### config.mk
export PLATFORM = asap7
export DESIGN_NAME = fetch_controller
export DESIGN_NICKNAME = d
export VERILOG_FILES = /design/src/rtl/cpu_pkg.sv /design/src/rtl/fetch_slot.sv /design/src/rtl/fetch_controller.sv
export SDC_FILE = /design/constraint.sdc
export NUM_CORES = 1
export LEC_CHECK = 0
export ABC_AREA = 1
export BUFFER_PORTS_ARGS = -buffer_cell BUFx2_ASAP7_75t_R
export CAP_MARGIN = 20
export CORE_ASPECT_RATIO = 2
export CORE_MARGIN = 1.5
export CORE_UTILIZATION = 55
export CORNER = BC
export DETAILED_ROUTE_END_ITERATION = 10
export HOLD_SLACK_MARGIN = 5.0
export PLACE_DENSITY_LB_ADDON = 0.25
export SKIP_LAST_GASP = 1
export SLEW_MARGIN = 20
export SYNTH_ARGS = -nofsm -noshare
export SYNTH_HDL_FRONTEND = slang
export SYNTH_SLANG_ARGS = --single-unit
### constraint.sdc
# times in ps, capacitances in fF
create_clock -name clk -period 240 [get_ports clk]
set_input_delay 24 -clock clk [delete_from_list [all_inputs] [get_ports clk]]
set_output_delay 24 -clock clk [all_outputs]
set_load 0.5 [all_outputs]
### src/rtl/cpu_pkg.sv
// Shared fetch-side constants and state encoding for the 16-bit CPU.
package cpu_pkg;

  localparam int unsigned ADDR_W      = 8;
  localparam int unsigned INSTR_W     = 16;
  localparam int unsigned INSTR_BYTES = 2;
  localparam int unsigned COUNT_W     = 16;

  localparam logic [ADDR_W-1:0]  RESET_PC    = 8'h00;
  localparam logic [INSTR_W-1:0] HALT_OPCODE = 16'h0000;

  typedef enum logic [1:0] {
    IDLE   = 2'd0,
    FETCH  = 2'd1,
    HALTED = 2'd2
  } fetch_state_e;

endpackage

### src/rtl/fetch_slot.sv
// Single-entry valid/ready output register between fetch and decode.
module fetch_slot #(
  parameter int unsigned ADDR_W  = 8,
  parameter int unsigned INSTR_W = 16
) (
  input  logic               clk,
  input  logic               reset_n,
  input  logic               flush,
  input  logic               load,
  input  logic [INSTR_W-1:0] load_instr,
  input  logic [ADDR_W-1:0]  load_pc,
  input  logic               ready,
  output logic [INSTR_W-1:0] instr,
  output logic [ADDR_W-1:0]  instr_pc,
  output logic               instr_valid,
  output logic               free_c,
  output logic               xfer_c
);

  assign free_c = !instr_valid || ready;
  assign xfer_c = instr_valid && ready;

  // Flush beats load; an accepted entry with nothing behind it empties the slot.
  always_ff @(posedge clk or negedge reset_n) begin
    if (!reset_n) begin
      instr       <= '0;
      instr_pc    <= '0;
      instr_valid <= 1'b0;
    end else if (flush) begin
      instr_valid <= 1'b0;
    end else if (load) begin
      instr       <= load_instr;
      instr_pc    <= load_pc;
      instr_valid <= 1'b1;
    end else if (xfer_c) begin
      instr_valid <= 1'b0;
    end
  end

endmodule

### src/rtl/fetch_controller.sv
// Instruction fetch sequencer: owns the PC, fills the decode slot, handles
// branch redirects and parks on HALT until restarted.
module fetch_controller
  import cpu_pkg::*;
#(
  parameter int unsigned         ADDR_W      = cpu_pkg::ADDR_W,
  parameter int unsigned         INSTR_W     = cpu_pkg::INSTR_W,
  parameter logic [ADDR_W-1:0]   RESET_PC    = cpu_pkg::RESET_PC,
  parameter logic [INSTR_W-1:0]  HALT_OPCODE = cpu_pkg::HALT_OPCODE
) (
  input  logic               clk,
  input  logic               reset_n,
  input  logic               start,
  output logic [ADDR_W-1:0]  imem_addr,
  input  logic [INSTR_W-1:0] imem_data,
  output logic [INSTR_W-1:0] instr,
  output logic [ADDR_W-1:0]  instr_pc,
  output logic               instr_valid,
  input  logic               instr_ready,
  input  logic               branch_valid,
  input  logic [ADDR_W-1:0]  branch_target,
  output logic               halted,
  output logic               pc_wrap,
  output logic [COUNT_W-1:0] fetch_count
);

  localparam logic [ADDR_W-1:0]  PC_LAST   = {{(ADDR_W-1){1'b1}}, 1'b0};
  localparam logic [ADDR_W-1:0]  PC_STEP   = ADDR_W'(INSTR_BYTES);
  localparam logic [COUNT_W-1:0] COUNT_MAX = '1;

  fetch_state_e      state, state_next;
  logic [ADDR_W-1:0] pc, pc_next;
  logic [ADDR_W-1:0] branch_pc_c;
  logic              load_c, flush_c, wrap_next;
  logic              slot_free_c, slot_xfer_c;
  logic              unused_c;

  assign imem_addr   = pc;
  assign branch_pc_c = {branch_target[ADDR_W-1:1], 1'b0};
  assign unused_c    = branch_target[0];

  fetch_slot #(
    .ADDR_W  (ADDR_W),
    .INSTR_W (INSTR_W)
  ) u_slot (
    .clk         (clk),
    .reset_n     (reset_n),
    .flush       (flush_c),
    .load        (load_c),
    .load_instr  (imem_data),
    .load_pc     (pc),
    .ready       (instr_ready),
    .instr       (instr),
    .instr_pc    (instr_pc),
    .instr_valid (instr_valid),
    .free_c      (slot_free_c),
    .xfer_c      (slot_xfer_c)
  );

  always_ff @(posedge clk or negedge reset_n) begin
    if (!reset_n) begin
      state   <= IDLE;
      pc      <= RESET_PC;
      halted  <= 1'b0;
      pc_wrap <= 1'b0;
    end else begin
      state   <= state_next;
      pc      <= pc_next;
      halted  <= (state_next == HALTED);
      pc_wrap <= wrap_next;
    end
  end

  // Next state, PC and slot control.
  always_comb begin
    state_next = state;
    pc_next    = pc;
    load_c     = 1'b0;
    flush_c    = 1'b0;
    wrap_next  = 1'b0;
    unique case (state)
      IDLE: begin
        if (branch_valid) pc_next = branch_pc_c;
        if (start)        state_next = FETCH;
      end
      FETCH: begin
        if (branch_valid) begin
          pc_next = branch_pc_c;
          flush_c = 1'b1;
        end else if (slot_free_c) begin
          load_c = 1'b1;
          // HALT is delivered but the PC stays pointing at it.
          if (imem_data == HALT_OPCODE) begin
            state_next = HALTED;
          end else begin
            pc_next   = pc + PC_STEP;
            wrap_next = (pc == PC_LAST);
          end
        end
      end
      HALTED: begin
        if (start) begin
          pc_next    = RESET_PC;
          flush_c    = 1'b1;
          state_next = FETCH;
        end
      end
      default: state_next = IDLE;
    endcase
  end

  // Decode-accepted instruction counter, saturating.
  always_ff @(posedge clk or negedge reset_n) begin
    if (!reset_n) begin
      fetch_count <= '0;
    end else if (slot_xfer_c && fetch_count != COUNT_MAX) begin
      fetch_count <= fetch_count + COUNT_W'(1);
    end
  end

endmodule

==> tab_implementation.tex, run 1 <==
\begin{tabular}{lr}
\hline
Metric & Value \\
\hline
\multicolumn{2}{l}{\textbf{Setup path}} \\
Largest stage delay on the critical path & roughly 59 ps \\
Buf+Inv Stages, Crit Path & 0 \\
CP startpoint kind & flip-flop \\
Arrival time worst endpoint & $\sim$240 ps \\
CP endpoint kind & flip-flop \\
Cell family with the largest share of critical-path delay & simple AND/OR/NAND/NOR gates \\
Slowest stage cell on the critical path & DFFASRHQNx1\_ASAP7\_75t\_R \\
Crit Path Class & reg -> reg \\
Cell chain of the critical path & NOR2x2 -> NAND3x2 -> NOR2x2 -> NAND2x2 -> OAI21x1 -> NOR2x1 -> NOR2x1 \\
Data required, critical path & 272 ps \\
Critical path peak fanout & 9 \\
\multicolumn{2}{l}{\textbf{Placement}} \\
Placer congestion estimate & $\sim$0.54 \\
Cell Count Post-Placement & roughly 530 \\
Post-placement worst setup slack & 34.6 ps \\
Estimated wirelength of the detail-placed design & between 700 and 800 um \\
Count of buffers inserted at the top-level ports & 76 \\
\multicolumn{2}{l}{\textbf{GRT}} \\
Largest net degree at the start of global routing & 51 \\
Global route total overflow & 0 \\
Tot GR Track Use & 0.0809 \\
First-pass GRT wire length & around 1500 um \\
Via count of the first global-routing pass & about 3300 \\
\multicolumn{2}{l}{\textbf{Timing}} \\
Final setup fails & 0 \\
Setup ws final & 32.0 ps \\
Fmax & a little under 5000 MHz \\
Fin crit period & between 200 and 250 ps \\
Count of endpoints failing hold in the final timing report & 0 \\
Final clock period utilization by the worst path & 0.867 \\
RSZ-0062 raised after global routing & no \\
Max Clock Skew & around 2.6 ps \\
Final number of max-transition violations & 0 \\
Worst slew slack as a fraction of its limit & 0.451 \\
Slew at the pin closest to its max-slew limit & around 180 ps \\
Aggregate negative setup slack & 0 ps \\
\multicolumn{2}{l}{\textbf{Die}} \\
Number of rows in the core area & 45 \\
Area inside the core boundary & around 75 um\^{}2 \\
Initial Utilization & 0.567 \\
Die H & around 15 um \\
Chip width & about 9.2 um \\
I/O pin count & 80 \\
Die area & 142 um\^{}2 \\
\multicolumn{2}{l}{\textbf{Drt}} \\
Antenna viol nets, final & 0 \\
Via count & approximately 3300 \\
Post-detailed-route wirelength per cell & roughly 1.6 um \\
Total wirelength of the detailed-routed design & just over 900 um \\
Post-route DRC & 0 \\
Vias per inst & 5.72 \\
Number of violations reported at the end of detailed-routing iteration 0 & 61 \\
First-pass DRT Iterations & 4 \\
\multicolumn{2}{l}{\textbf{Yosys}} \\
Cells after Synth & 322 \\
Syn. warnings & 1 \\
Distinct cell type count after synthesis & 27 \\
FF+latch count, synth & 50 \\
Sequential area share after synthesis & 0.447 \\
Per-instance average area after synthesis & 0.132 um\^{}2 \\
Post-synthesis instance area & around 42 um\^{}2 \\
\multicolumn{2}{l}{\textbf{Clock tree}} \\
Inserted Clock Buffers & 5 \\
Clock tree sinks & 50 \\
Number of post-CTS setup repair buffers & 0 \\
Number of cells upsized or downsized after cts & 0 \\
Clock transition at the register clock pins on the worst setup and hold paths after CTS & roughly 21 ps \\
Clock latency on the worst-skew pair & around 44 ps \\
Number of buffers on the longest clock path & 2 \\
Root buf cell & BUFx4\_ASAP7\_75t\_R \\
H-Tree Level Count & 2 \\
Number of buffers added to fix hold violations after cts & 30 \\
Clock tree from TritonCTS & built \\
\multicolumn{2}{l}{\textbf{Finish}} \\
Number of antenna cells inserted & 0 \\
Fin nets & between 500 and 600 \\
Number of fillers in the final layout & 405 \\
Area grow syn2layout & 31.1\% \\
Ratio of cells with drive above 1 in the final layout & 0.308 \\
Number of cells in the finished layout apart from fillers & 570 \\
\multicolumn{2}{l}{\textbf{Worst hold path}} \\
Tightest Hold Check Type & in -> async \\
\multicolumn{2}{l}{\textbf{Pwr}} \\
Largest voltage drop on the vdd net & $\sim$3.8 mV \\
Power per unit of standard cell area & roughly 17000 nW/um\^{}2 \\
Leakage & roughly 26 nW \\
\multicolumn{2}{l}{\textbf{Status}} \\
Result of the run & completed \\
\multicolumn{2}{l}{\textbf{Run}} \\
Max Cap Violations & 0 \\
\hline
\end{tabular}
==> state kept, by name, summed over array words and instances, names as in the netlist <==
signal	count
u_slot.instr_pc	7
imem_addr	7
fetch_count	16
state	1
pc_wrap	1
halted	1
u_slot.instr	16
u_slot.instr_valid	1
==> cell usage in the layout, fill, tap and decap left out, drive strengths merged <==
| master | netlist | routed |
|---|---|---|
| BUF | 11 | 118 |
| INV | 64 | 65 |
| DFFASRHQN | 50 | 50 |
| TIEHI | 1 | 50 |
| NOR2 | 39 | 39 |
| NAND2 | 39 | 39 |
| AO21 | 28 | 28 |
| AND3 | 28 | 28 |
| OAI21 | 18 | 18 |
| AOI21 | 11 | 11 |
| AND2 | 8 | 8 |
| AOI22 | 7 | 7 |
| XOR2 | 6 | 6 |
| OA21 | 4 | 4 |
| AO32 | 2 | 2 |
| TIELO | 1 | 2 |
| NAND3 | 2 | 2 |
| AO22 | 1 | 1 |
| NOR3 | 1 | 1 |
| AND4 | 1 | 1 |
==> power breakdown <==
| part | leakage, nW | internal, mW | switching [mW] |
|---|---|---|---|
| sequential | 5.59 | 0.339 | 0.0440 |
| combinational | 19.4 | 0.183 | 0.207 |
| clock | 0.766 | 0.0911 | 0.103 |
==> final cells by class <==
cell class	count	area, um^2	area share
Multi-Input combinational cell	195	19.6	0.353
Sequential cell	50	19.0	0.341
Timing Repair Buffer	111	8.28	0.149
Inverter	64	2.89	0.0519
Tap cell	90	2.62	0.0472
Tie cell	52	2.27	0.0409
Clock buffer	7	0.860	0.0155
Clock inverter	1	0.102	0.00183
==> worst paths after layout <==
path / start / cells after the start / slack (ps) / endpoint
min in group clk: start / 3 / 7 / state[0]
setup reg to reg: fetch_count[1] / 7 / 32 / fetch_count[14]
setup / recovery: fetch_count[1] / 7 / 32 / fetch_count[14]
hold reg to reg: fetch_count[15] / 1 / 39 / fetch_count[15]
hold / removal: reset_n / 1 / 4 / fetch_count[9]
max in group asynchronous: reset_n / 1 / 195 / u_slot.instr[1]
==> per-stage QoR <==
step / util / hold slack [ps] / power, mW / area, um^2
detailed placement: 0.702 / 39.2 / 0.772 / 52.5
CTS: 0.744 / 5.96 / 0.973 / 55.6
global placement: 0.702 / 36.9 / 0.767 / 52.5
finish: 0.744 / 4.13 / 0.968 / 55.6
floorplan: - / 7.10 / 0.651 / 44.6
global route: 0.744 / 5.59 / 1.01 / 55.6
==> metal layers <==
metal  vias to the layer above  track usage  routed length, um
M1                        1264            -                  -
M3                         176        0.193                524
M2                        1761        0.141                276
M7                           -            0                  0
M6                           0            0                  0
M5                           0       0.0299                 45
M4                          58       0.0234                 66
==> logic make-up (layout without fill, tap and decap cells) <==
| group | Yosys count | after routing | synth area share |
|---|---|---|---|
| other cells | 2 | 52 | 0.00206 |
| simple gates | 118 | 118 | 0.260 |
| buf+inv | 75 | 183 | 0.0886 |
| flops | 50 | 50 | 0.447 |
| xor+xnor | 6 | 6 | 0.0227 |
| compound gates | 71 | 71 | 0.180 |
==> Yosys cell counts <==
| library cell | instances | area share |
|---|---|---|
| AO32x1_ASAP7_75t_R | 2 | 0.0055 |
| BUFx4f_ASAP7_75t_R | 1 | 0.0027 |
| AOI21x1_ASAP7_75t_R | 11 | 0.030 |
| INVx2_ASAP7_75t_R | 4 | 0.0055 |
| NAND3x2_ASAP7_75t_R | 1 | 0.0069 |
| DFFASRHQNx1_ASAP7_75t_R | 50 | 0.45 |
| AND4x1_ASAP7_75t_R | 1 | 0.0024 |
| NAND3x1_ASAP7_75t_R | 1 | 0.0038 |
| BUFx3_ASAP7_75t_R | 2 | 0.0041 |
| NAND2x1_ASAP7_75t_R | 37 | 0.076 |
| AO22x1_ASAP7_75t_R | 1 | 0.0031 |
| INVx1_ASAP7_75t_R | 59 | 0.061 |
| TIELOx1_ASAP7_75t_R | 1 | 0.0010 |
| AND3x1_ASAP7_75t_R | 28 | 0.058 |
| INVx3_ASAP7_75t_R | 1 | 0.0017 |
| TIEHIx1_ASAP7_75t_R | 1 | 0.0010 |
| NOR2x1_ASAP7_75t_R | 37 | 0.076 |
| XOR2x2_ASAP7_75t_R | 6 | 0.023 |
| AOI22x1_ASAP7_75t_R | 7 | 0.024 |
| NOR2x2_ASAP7_75t_R | 2 | 0.0069 |
| AO21x1_ASAP7_75t_R | 28 | 0.058 |
| BUFx2_ASAP7_75t_R | 8 | 0.014 |
| AND2x2_ASAP7_75t_R | 8 | 0.016 |
| NAND2x2_ASAP7_75t_R | 2 | 0.0069 |
| OAI21x1_ASAP7_75t_R | 18 | 0.049 |
| OA21x2_ASAP7_75t_R | 4 | 0.0096 |
| NOR3x2_ASAP7_75t_R | 1 | 0.0069 |
Power figures use the tool's default switching activity.
==> run 2, diff against run 1 <==
CORE_ASPECT_RATIO = 1.1   (was 2)
==> tab_implementation.tex, run 2 (synthesis gave the netlist of run 1 again) <==
\begin{tabular}{lr}
\hline
Metric & Value \\
\hline
\multicolumn{2}{l}{\textbf{Timing}} \\
Final setup fails & 0 \\
Fin crit period & $\sim$210 ps \\
Max Clock Skew & between 4 and 5 ps \\
Slew at the pin closest to its max-slew limit & approximately 160 ps \\
Worst slew slack as a fraction of its limit & 0.487 \\
Setup ws final & roughly 30 ps \\
Final number of max-transition violations & 0 \\
Worst hold-check slack & between 5 and 6 ps \\
Final clock period utilization by the worst path & 0.875 \\
Fmax & approximately 4800 MHz \\
Count of endpoints failing hold in the final timing report & 0 \\
Aggregate negative setup slack & 0 ps \\
RSZ-0062 raised after global routing & no \\
\multicolumn{2}{l}{\textbf{Finish}} \\
Final standard cell utilization of the core & 0.739 \\
Most common cell after layout, fill and taps aside & BUFx2\_ASAP7\_75t\_R \\
Number of cells in the finished layout apart from fillers & between 500 and 600 \\
Area grow syn2layout & 29.1\% \\
Cell area after layout & $\sim$55 um\^{}2 \\
Fin nets & around 500 \\
Ratio of cells with drive above 1 in the final layout & 0.310 \\
Top library cells by usage in the layout, fill and taps aside & BUFx2\_ASAP7\_75t\_R, INVx1\_ASAP7\_75t\_R, DFFASRHQNx1\_ASAP7\_75t\_R, TIEHIx1\_ASAP7\_75t\_R \\
Area taken by multi-input logic gates & 19.6 um\^{}2 \\
Top Registers & fetch\_count: 16 flops, u\_slot.instr: 16 flops \\
Register area & 19.0 um\^{}2 \\
Number of fillers in the final layout & $\sim$410 \\
Number of antenna cells inserted & 0 \\
\multicolumn{2}{l}{\textbf{Drt}} \\
Sum of routed wire segments on M2 & roughly 270 um \\
Antenna viol nets, final & 0 \\
Number of violations reported at the end of detailed-routing iteration 0 & 45 \\
Via count & approximately 3200 \\
Detail Route M3 WL & approximately 450 um \\
Post-route DRC & 0 \\
Vias per inst & a little under 6 \\
First-pass DRT Iterations & 5 \\
Detailed-routed wire length on M4 & $\sim$77 um \\
Post-detailed-route wirelength per cell & 1.55 um \\
Total wirelength of the detailed-routed design & roughly 850 um \\
\multicolumn{2}{l}{\textbf{GRT}} \\
M3 layer usage reported by global route & 0.167 \\
Global route total overflow & 0 \\
Routing layer with the top usage in global route & M3 \\
M4 track demand over resource & 0.0260 \\
Global routing M2 resource utilization & 0.154 \\
Largest net degree at the start of global routing & 51 \\
Via count of the first global-routing pass & roughly 3200 \\
First-pass GRT wire length & 1420 um \\
Tot GR Track Use & 0.0770 \\
\multicolumn{2}{l}{\textbf{Clock tree}} \\
Clock tree from TritonCTS & built \\
Clock tree sinks & 50 \\
Number of post-CTS setup repair buffers & 0 \\
Inserted Clock Buffers & 5 \\
Root buf cell & BUFx2\_ASAP7\_75t\_R \\
Number of buffers added to fix hold violations after cts & 30 \\
H-Tree Level Count & 2 \\
Number of cells upsized or downsized after cts & 0 \\
Number of buffers on the longest clock path & 2 \\
Clock latency on the worst-skew pair & about 43 ps \\
Clock transition at the register clock pins on the worst setup and hold paths after CTS & roughly 32 ps \\
\multicolumn{2}{l}{\textbf{Pwr}} \\
Leakage & 25.5 nW \\
Overall power & approximately 0.94 mW \\
Power per unit of standard cell area & $\sim$17000 nW/um\^{}2 \\
Largest voltage drop on the vdd net & roughly 4.5 mV \\
\multicolumn{2}{l}{\textbf{Die}} \\
Die H & roughly 12 um \\
Initial Utilization & 0.573 \\
Number of rows in the core area & 33 \\
Die area & 139 um\^{}2 \\
Chip width & around 11 um \\
I/O pin count & 80 \\
Area inside the core boundary & 74.1 um\^{}2 \\
\multicolumn{2}{l}{\textbf{Placement}} \\
Post-placement worst setup slack & between 30 and 40 ps \\
Cell Count Post-Placement & roughly 510 \\
Placer congestion estimate & $\sim$0.52 \\
Estimated wirelength of the detail-placed design & approximately 650 um \\
Instance area after placement & 51.7 um\^{}2 \\
Count of buffers inserted at the top-level ports & 76 \\
\multicolumn{2}{l}{\textbf{Status}} \\
Result of the run & completed \\
\multicolumn{2}{l}{\textbf{Setup path}} \\
Crit Path Class & reg -> reg \\
CP endpoint kind & flip-flop \\
Critical path peak fanout & 11 \\
CP startpoint kind & flip-flop \\
Data required, critical path & between 200 and 300 ps \\
Arrival time worst endpoint & roughly 240 ps \\
\multicolumn{2}{l}{\textbf{Run}} \\
Max Cap Violations & 0 \\
\multicolumn{2}{l}{\textbf{Worst hold path}} \\
Tightest Hold Check Type & in -> async \\
\hline
\end{tabular}
-- run 2: changes by cell type in the layout (fill, tap and decap cells not counted), sizes merged --
cell / change
BUF: +1
-- run 2: final cells by class --
cell class,instances,area share
Sequential cell,50,0.346
Clock inverter,1,0.00186
Multi-Input combinational cell,195,0.358
Clock buffer,7,0.0130
Inverter,64,0.0527
Tap cell,66,0.0351
Tie cell,52,0.0415
Timing Repair Buffer,112,0.151
-- run 2: worst max-delay path, cell delays in order (launching register included) --
cell and delay, ps:
DFFASRHQNx1_ASAP7_75t_R 54, INVx2_ASAP7_75t_R 12, NAND2x1_ASAP7_75t_R 12, INVx2_ASAP7_75t_R 20, NAND2x2_ASAP7_75t_R 15, OAI21x1_ASAP7_75t_R 32
BUFx3_ASAP7_75t_R 29, NAND2x1_ASAP7_75t_R 11, OAI21x1_ASAP7_75t_R 7
-- run 2: report_power, final --
group	switching [mW]	internal (mW)
logic	0.205	0.182
clock network	0.102	0.0701
registers	0.0432	0.339
-- run 2: final timing paths --
| path | cells after the start | start | end | slack (ps) |
|---|---|---|---|---|
| hold / removal | 1 | reset_n | imem_addr[1] | 5 |
| setup reg to reg | 8 | state[0] | imem_addr[1] | 30 |
| max in group asynchronous | 1 | reset_n | u_slot.instr[12] | 198 |
| min in group clk | 4 | branch_target[7] | imem_addr[7] | 8 |
| hold reg to reg | 1 | fetch_count[15] | fetch_count[15] | 37 |
| setup / recovery | 8 | state[0] | imem_addr[1] | 30 |
-- run 2: routing by layer --
layer / vias to the layer above / share of wire
M1: 1266 / -
M4: 56 / 0.091
M5: 0 / 0.063
M3: 194 / 0.53
M7: - / 0
M6: 0 / 0
M2: 1708 / 0.32
==> run 3, diff against run 2 <==
ABC_AREA = 0   (was 1)
CORE_UTILIZATION = 53   (was 55)
==> tab_implementation.tex, run 3 <==
\begin{tabular}{lr}
\hline
Metric & Value \\
\hline
\multicolumn{2}{l}{\textbf{Timing}} \\
Fmax & 4680 MHz \\
Final setup fails & 0 \\
RSZ-0062 raised after global routing & no \\
Worst slew slack as a fraction of its limit & 0.472 \\
Count of endpoints failing hold in the final timing report & 0 \\
Final clock period utilization by the worst path & 0.890 \\
Fin crit period & about 210 ps \\
Max Clock Skew & between 4 and 5 ps \\
Final number of max-transition violations & 0 \\
Aggregate negative setup slack & 0 ps \\
Slew at the pin closest to its max-slew limit & between 150 and 200 ps \\
\multicolumn{2}{l}{\textbf{Yosys}} \\
Library cell with the largest summed area after synthesis & DFFASRHQNx1\_ASAP7\_75t\_R \\
Distinct cell type count after synthesis & 27 \\
FF+latch count, synth & 50 \\
Post-synthesis instance area & 36.4 um\^{}2 \\
Most numerous cell in the Yosys netlist & INVx1\_ASAP7\_75t\_R \\
FFs w/ async S/R, synth & 1.00 \\
Syn. warnings & 1 \\
Most frequently used flop master after synthesis & DFFASRHQNx1\_ASAP7\_75t\_R \\
Per-instance average area after synthesis & $\sim$0.14 um\^{}2 \\
Sequential area share after synthesis & 0.520 \\
Dominant cells by area after synthesis & DFFASRHQNx1\_ASAP7\_75t\_R, INVx1\_ASAP7\_75t\_R, OR3x1\_ASAP7\_75t\_R \\
Leading cell types by count after synthesis & INVx1\_ASAP7\_75t\_R, DFFASRHQNx1\_ASAP7\_75t\_R, OR3x1\_ASAP7\_75t\_R \\
Cells after Synth & 255 \\
Top-area cell type share of the netlist area & 0.520 \\
\multicolumn{2}{l}{\textbf{Status}} \\
Result of the run & completed \\
\multicolumn{2}{l}{\textbf{Finish}} \\
Top Registers & fetch\_count: 16 flops, u\_slot.instr: 16 flops \\
Area grow syn2layout & 32.4\% \\
Most common cell after layout, fill and taps aside & BUFx2\_ASAP7\_75t\_R \\
Ratio of cells with drive above 1 in the final layout & 0.409 \\
Fin nets & roughly 440 \\
Number of antenna cells inserted & 0 \\
Top library cells by usage in the layout, fill and taps aside & BUFx2\_ASAP7\_75t\_R, INVx1\_ASAP7\_75t\_R, DFFASRHQNx1\_ASAP7\_75t\_R, TIEHIx1\_ASAP7\_75t\_R, OR3x1\_ASAP7\_75t\_R \\
\multicolumn{2}{l}{\textbf{Setup path}} \\
CP endpoint kind & flip-flop \\
Data required, critical path & 268 ps \\
Crit Path Class & reg -> reg \\
Number of cells on the worst reg-to-reg path & 5 \\
Cell family with the largest share of critical-path delay & simple AND/OR/NAND/NOR gates \\
Arrival time worst endpoint & 241 ps \\
Crit. path cell count & 5 \\
Critical path peak fanout & 4 \\
Buf+Inv Stages, Crit Path & 0 \\
CP startpoint kind & flip-flop \\
Cell chain of the critical path & OR4x1 -> OR3x1 -> OR5x1 -> OR3x2 -> OAI21x1 \\
Largest stage delay on the critical path & between 50 and 60 ps \\
Slowest stage cell on the critical path & DFFASRHQNx1\_ASAP7\_75t\_R \\
\multicolumn{2}{l}{\textbf{Clock tree}} \\
Clock tree sinks & 50 \\
Clock transition at the register clock pins on the worst setup and hold paths after CTS & 33 ps \\
H-Tree Level Count & 2 \\
Root buf cell & BUFx2\_ASAP7\_75t\_R \\
Inserted Clock Buffers & 5 \\
Number of cells upsized or downsized after cts & 0 \\
Number of post-CTS setup repair buffers & 0 \\
Clock tree from TritonCTS & built \\
Clock latency on the worst-skew pair & 42 ps \\
Number of buffers on the longest clock path & 2 \\
\multicolumn{2}{l}{\textbf{Pwr}} \\
Overall power & 0.814 mW \\
Leakage & 23.0 nW \\
Power per unit of standard cell area & 16900 nW/um\^{}2 \\
Largest voltage drop on the vdd net & a little over 4 mV \\
\multicolumn{2}{l}{\textbf{Die}} \\
Area inside the core boundary & 66.0 um\^{}2 \\
Number of rows in the core area & 31 \\
Die H & about 12 um \\
Die area & 127 um\^{}2 \\
Chip width & $\sim$11 um \\
Initial Utilization & 0.552 \\
I/O pin count & 80 \\
\multicolumn{2}{l}{\textbf{GRT}} \\
Largest net degree at the start of global routing & slightly above 50 \\
Tot GR Track Use & 0.0739 \\
Via count of the first global-routing pass & 2720 \\
First-pass GRT wire length & 1230 um \\
Global route total overflow & 0 \\
\multicolumn{2}{l}{\textbf{Drt}} \\
Post-detailed-route wirelength per cell & 1.66 um \\
Detail Route M3 WL & 399 um \\
Detailed-routed wire length on M4 & 72 um \\
Number of violations reported at the end of detailed-routing iteration 0 & between 40 and 50 \\
Via count & around 2800 \\
Post-route DRC & 0 \\
First-pass DRT Iterations & 3 \\
Vias per inst & 6.02 \\
Total wirelength of the detailed-routed design & roughly 800 um \\
Antenna viol nets, final & 0 \\
Sum of routed wire segments on M2 & between 200 and 300 um \\
\multicolumn{2}{l}{\textbf{Placement}} \\
Estimated wirelength of the detail-placed design & about 600 um \\
Count of buffers inserted at the top-level ports & between 70 and 80 \\
Placer congestion estimate & $\sim$0.52 \\
\multicolumn{2}{l}{\textbf{Run}} \\
Max Cap Violations & 0 \\
\multicolumn{2}{l}{\textbf{Worst hold path}} \\
Tightest Hold Check Type & in -> async \\
\hline
\end{tabular}
-- run 3: logic make-up (layout without fill, tap and decap cells) --
kind of cell	after synthesis	count (layout)	synth area share
xor+xnor	11	11	0.0488
flops	50	50	0.520
other cells	2	52	0.00240
buf+inv	63	169	0.0829
compound gates	53	53	0.151
simple gates	76	76	0.194
-- run 3: worst paths after layout --
kind                                  start  slack, ps         endpoint
min reg2reg                 fetch_count[15]         40  fetch_count[15]
min                                 reset_n          4   fetch_count[2]
min in group clk           branch_target[2]          7     imem_addr[2]
max reg2reg                  fetch_count[3]         26  fetch_count[15]
max                          fetch_count[3]         26  fetch_count[15]
max in group asynchronous           reset_n        196  u_slot.instr[0]
-- run 3: per-layer routing --
metal	GRT usage	part of all wire
M5	0.0332	0.076
M3	0.162	0.51
M6	0	0
M7	0	0
M4	0.0238	0.091
M2	0.141	0.32
-- run 3: area by class of cell --
class	instances	area, um^2
Sequential cell	50	19.0
Fill cell	349	17.8
Multi-Input combinational cell	140	14.4
Timing Repair Buffer	106	7.81
Inverter	55	2.41
Tie cell	52	2.27
Tap cell	62	1.81
Clock buffer	6	0.437
Clock inverter	2	0.160
-- run 3: what timing repair did --
action	4_1_cts	5_1_grt
setup endpoints to repair	0	0
hold buffers	19	5
endpoints found under the hold margin	20	5
-- run 3: through the flow --
| stage | worst slack (ps) | hold WS (ps) | area, um^2 | cells | utilization |
|---|---|---|---|---|---|
| floorplan | 34.0 | 7.10 | 38.6 | 305 | - |
| CTS | 27.4 | 5.41 | 47.9 | 468 | 0.725 |
| global route | 21.1 | 5.27 | 48.2 | 473 | 0.731 |
| detailed placement | 33.2 | 40.2 | 45.9 | 441 | 0.695 |
| finish | 26.4 | 4.43 | 48.2 | 473 | 0.731 |
| global placement | 35.0 | 40.2 | 45.9 | 441 | 0.695 |
-- run 3: power breakdown --
group / internal (mW) / switching [mW] / total (mW)
combinational: 0.170 / 0.138 / 0.307
clock: 0.0392 / 0.0997 / 0.139
sequential: 0.336 / 0.0320 / 0.368
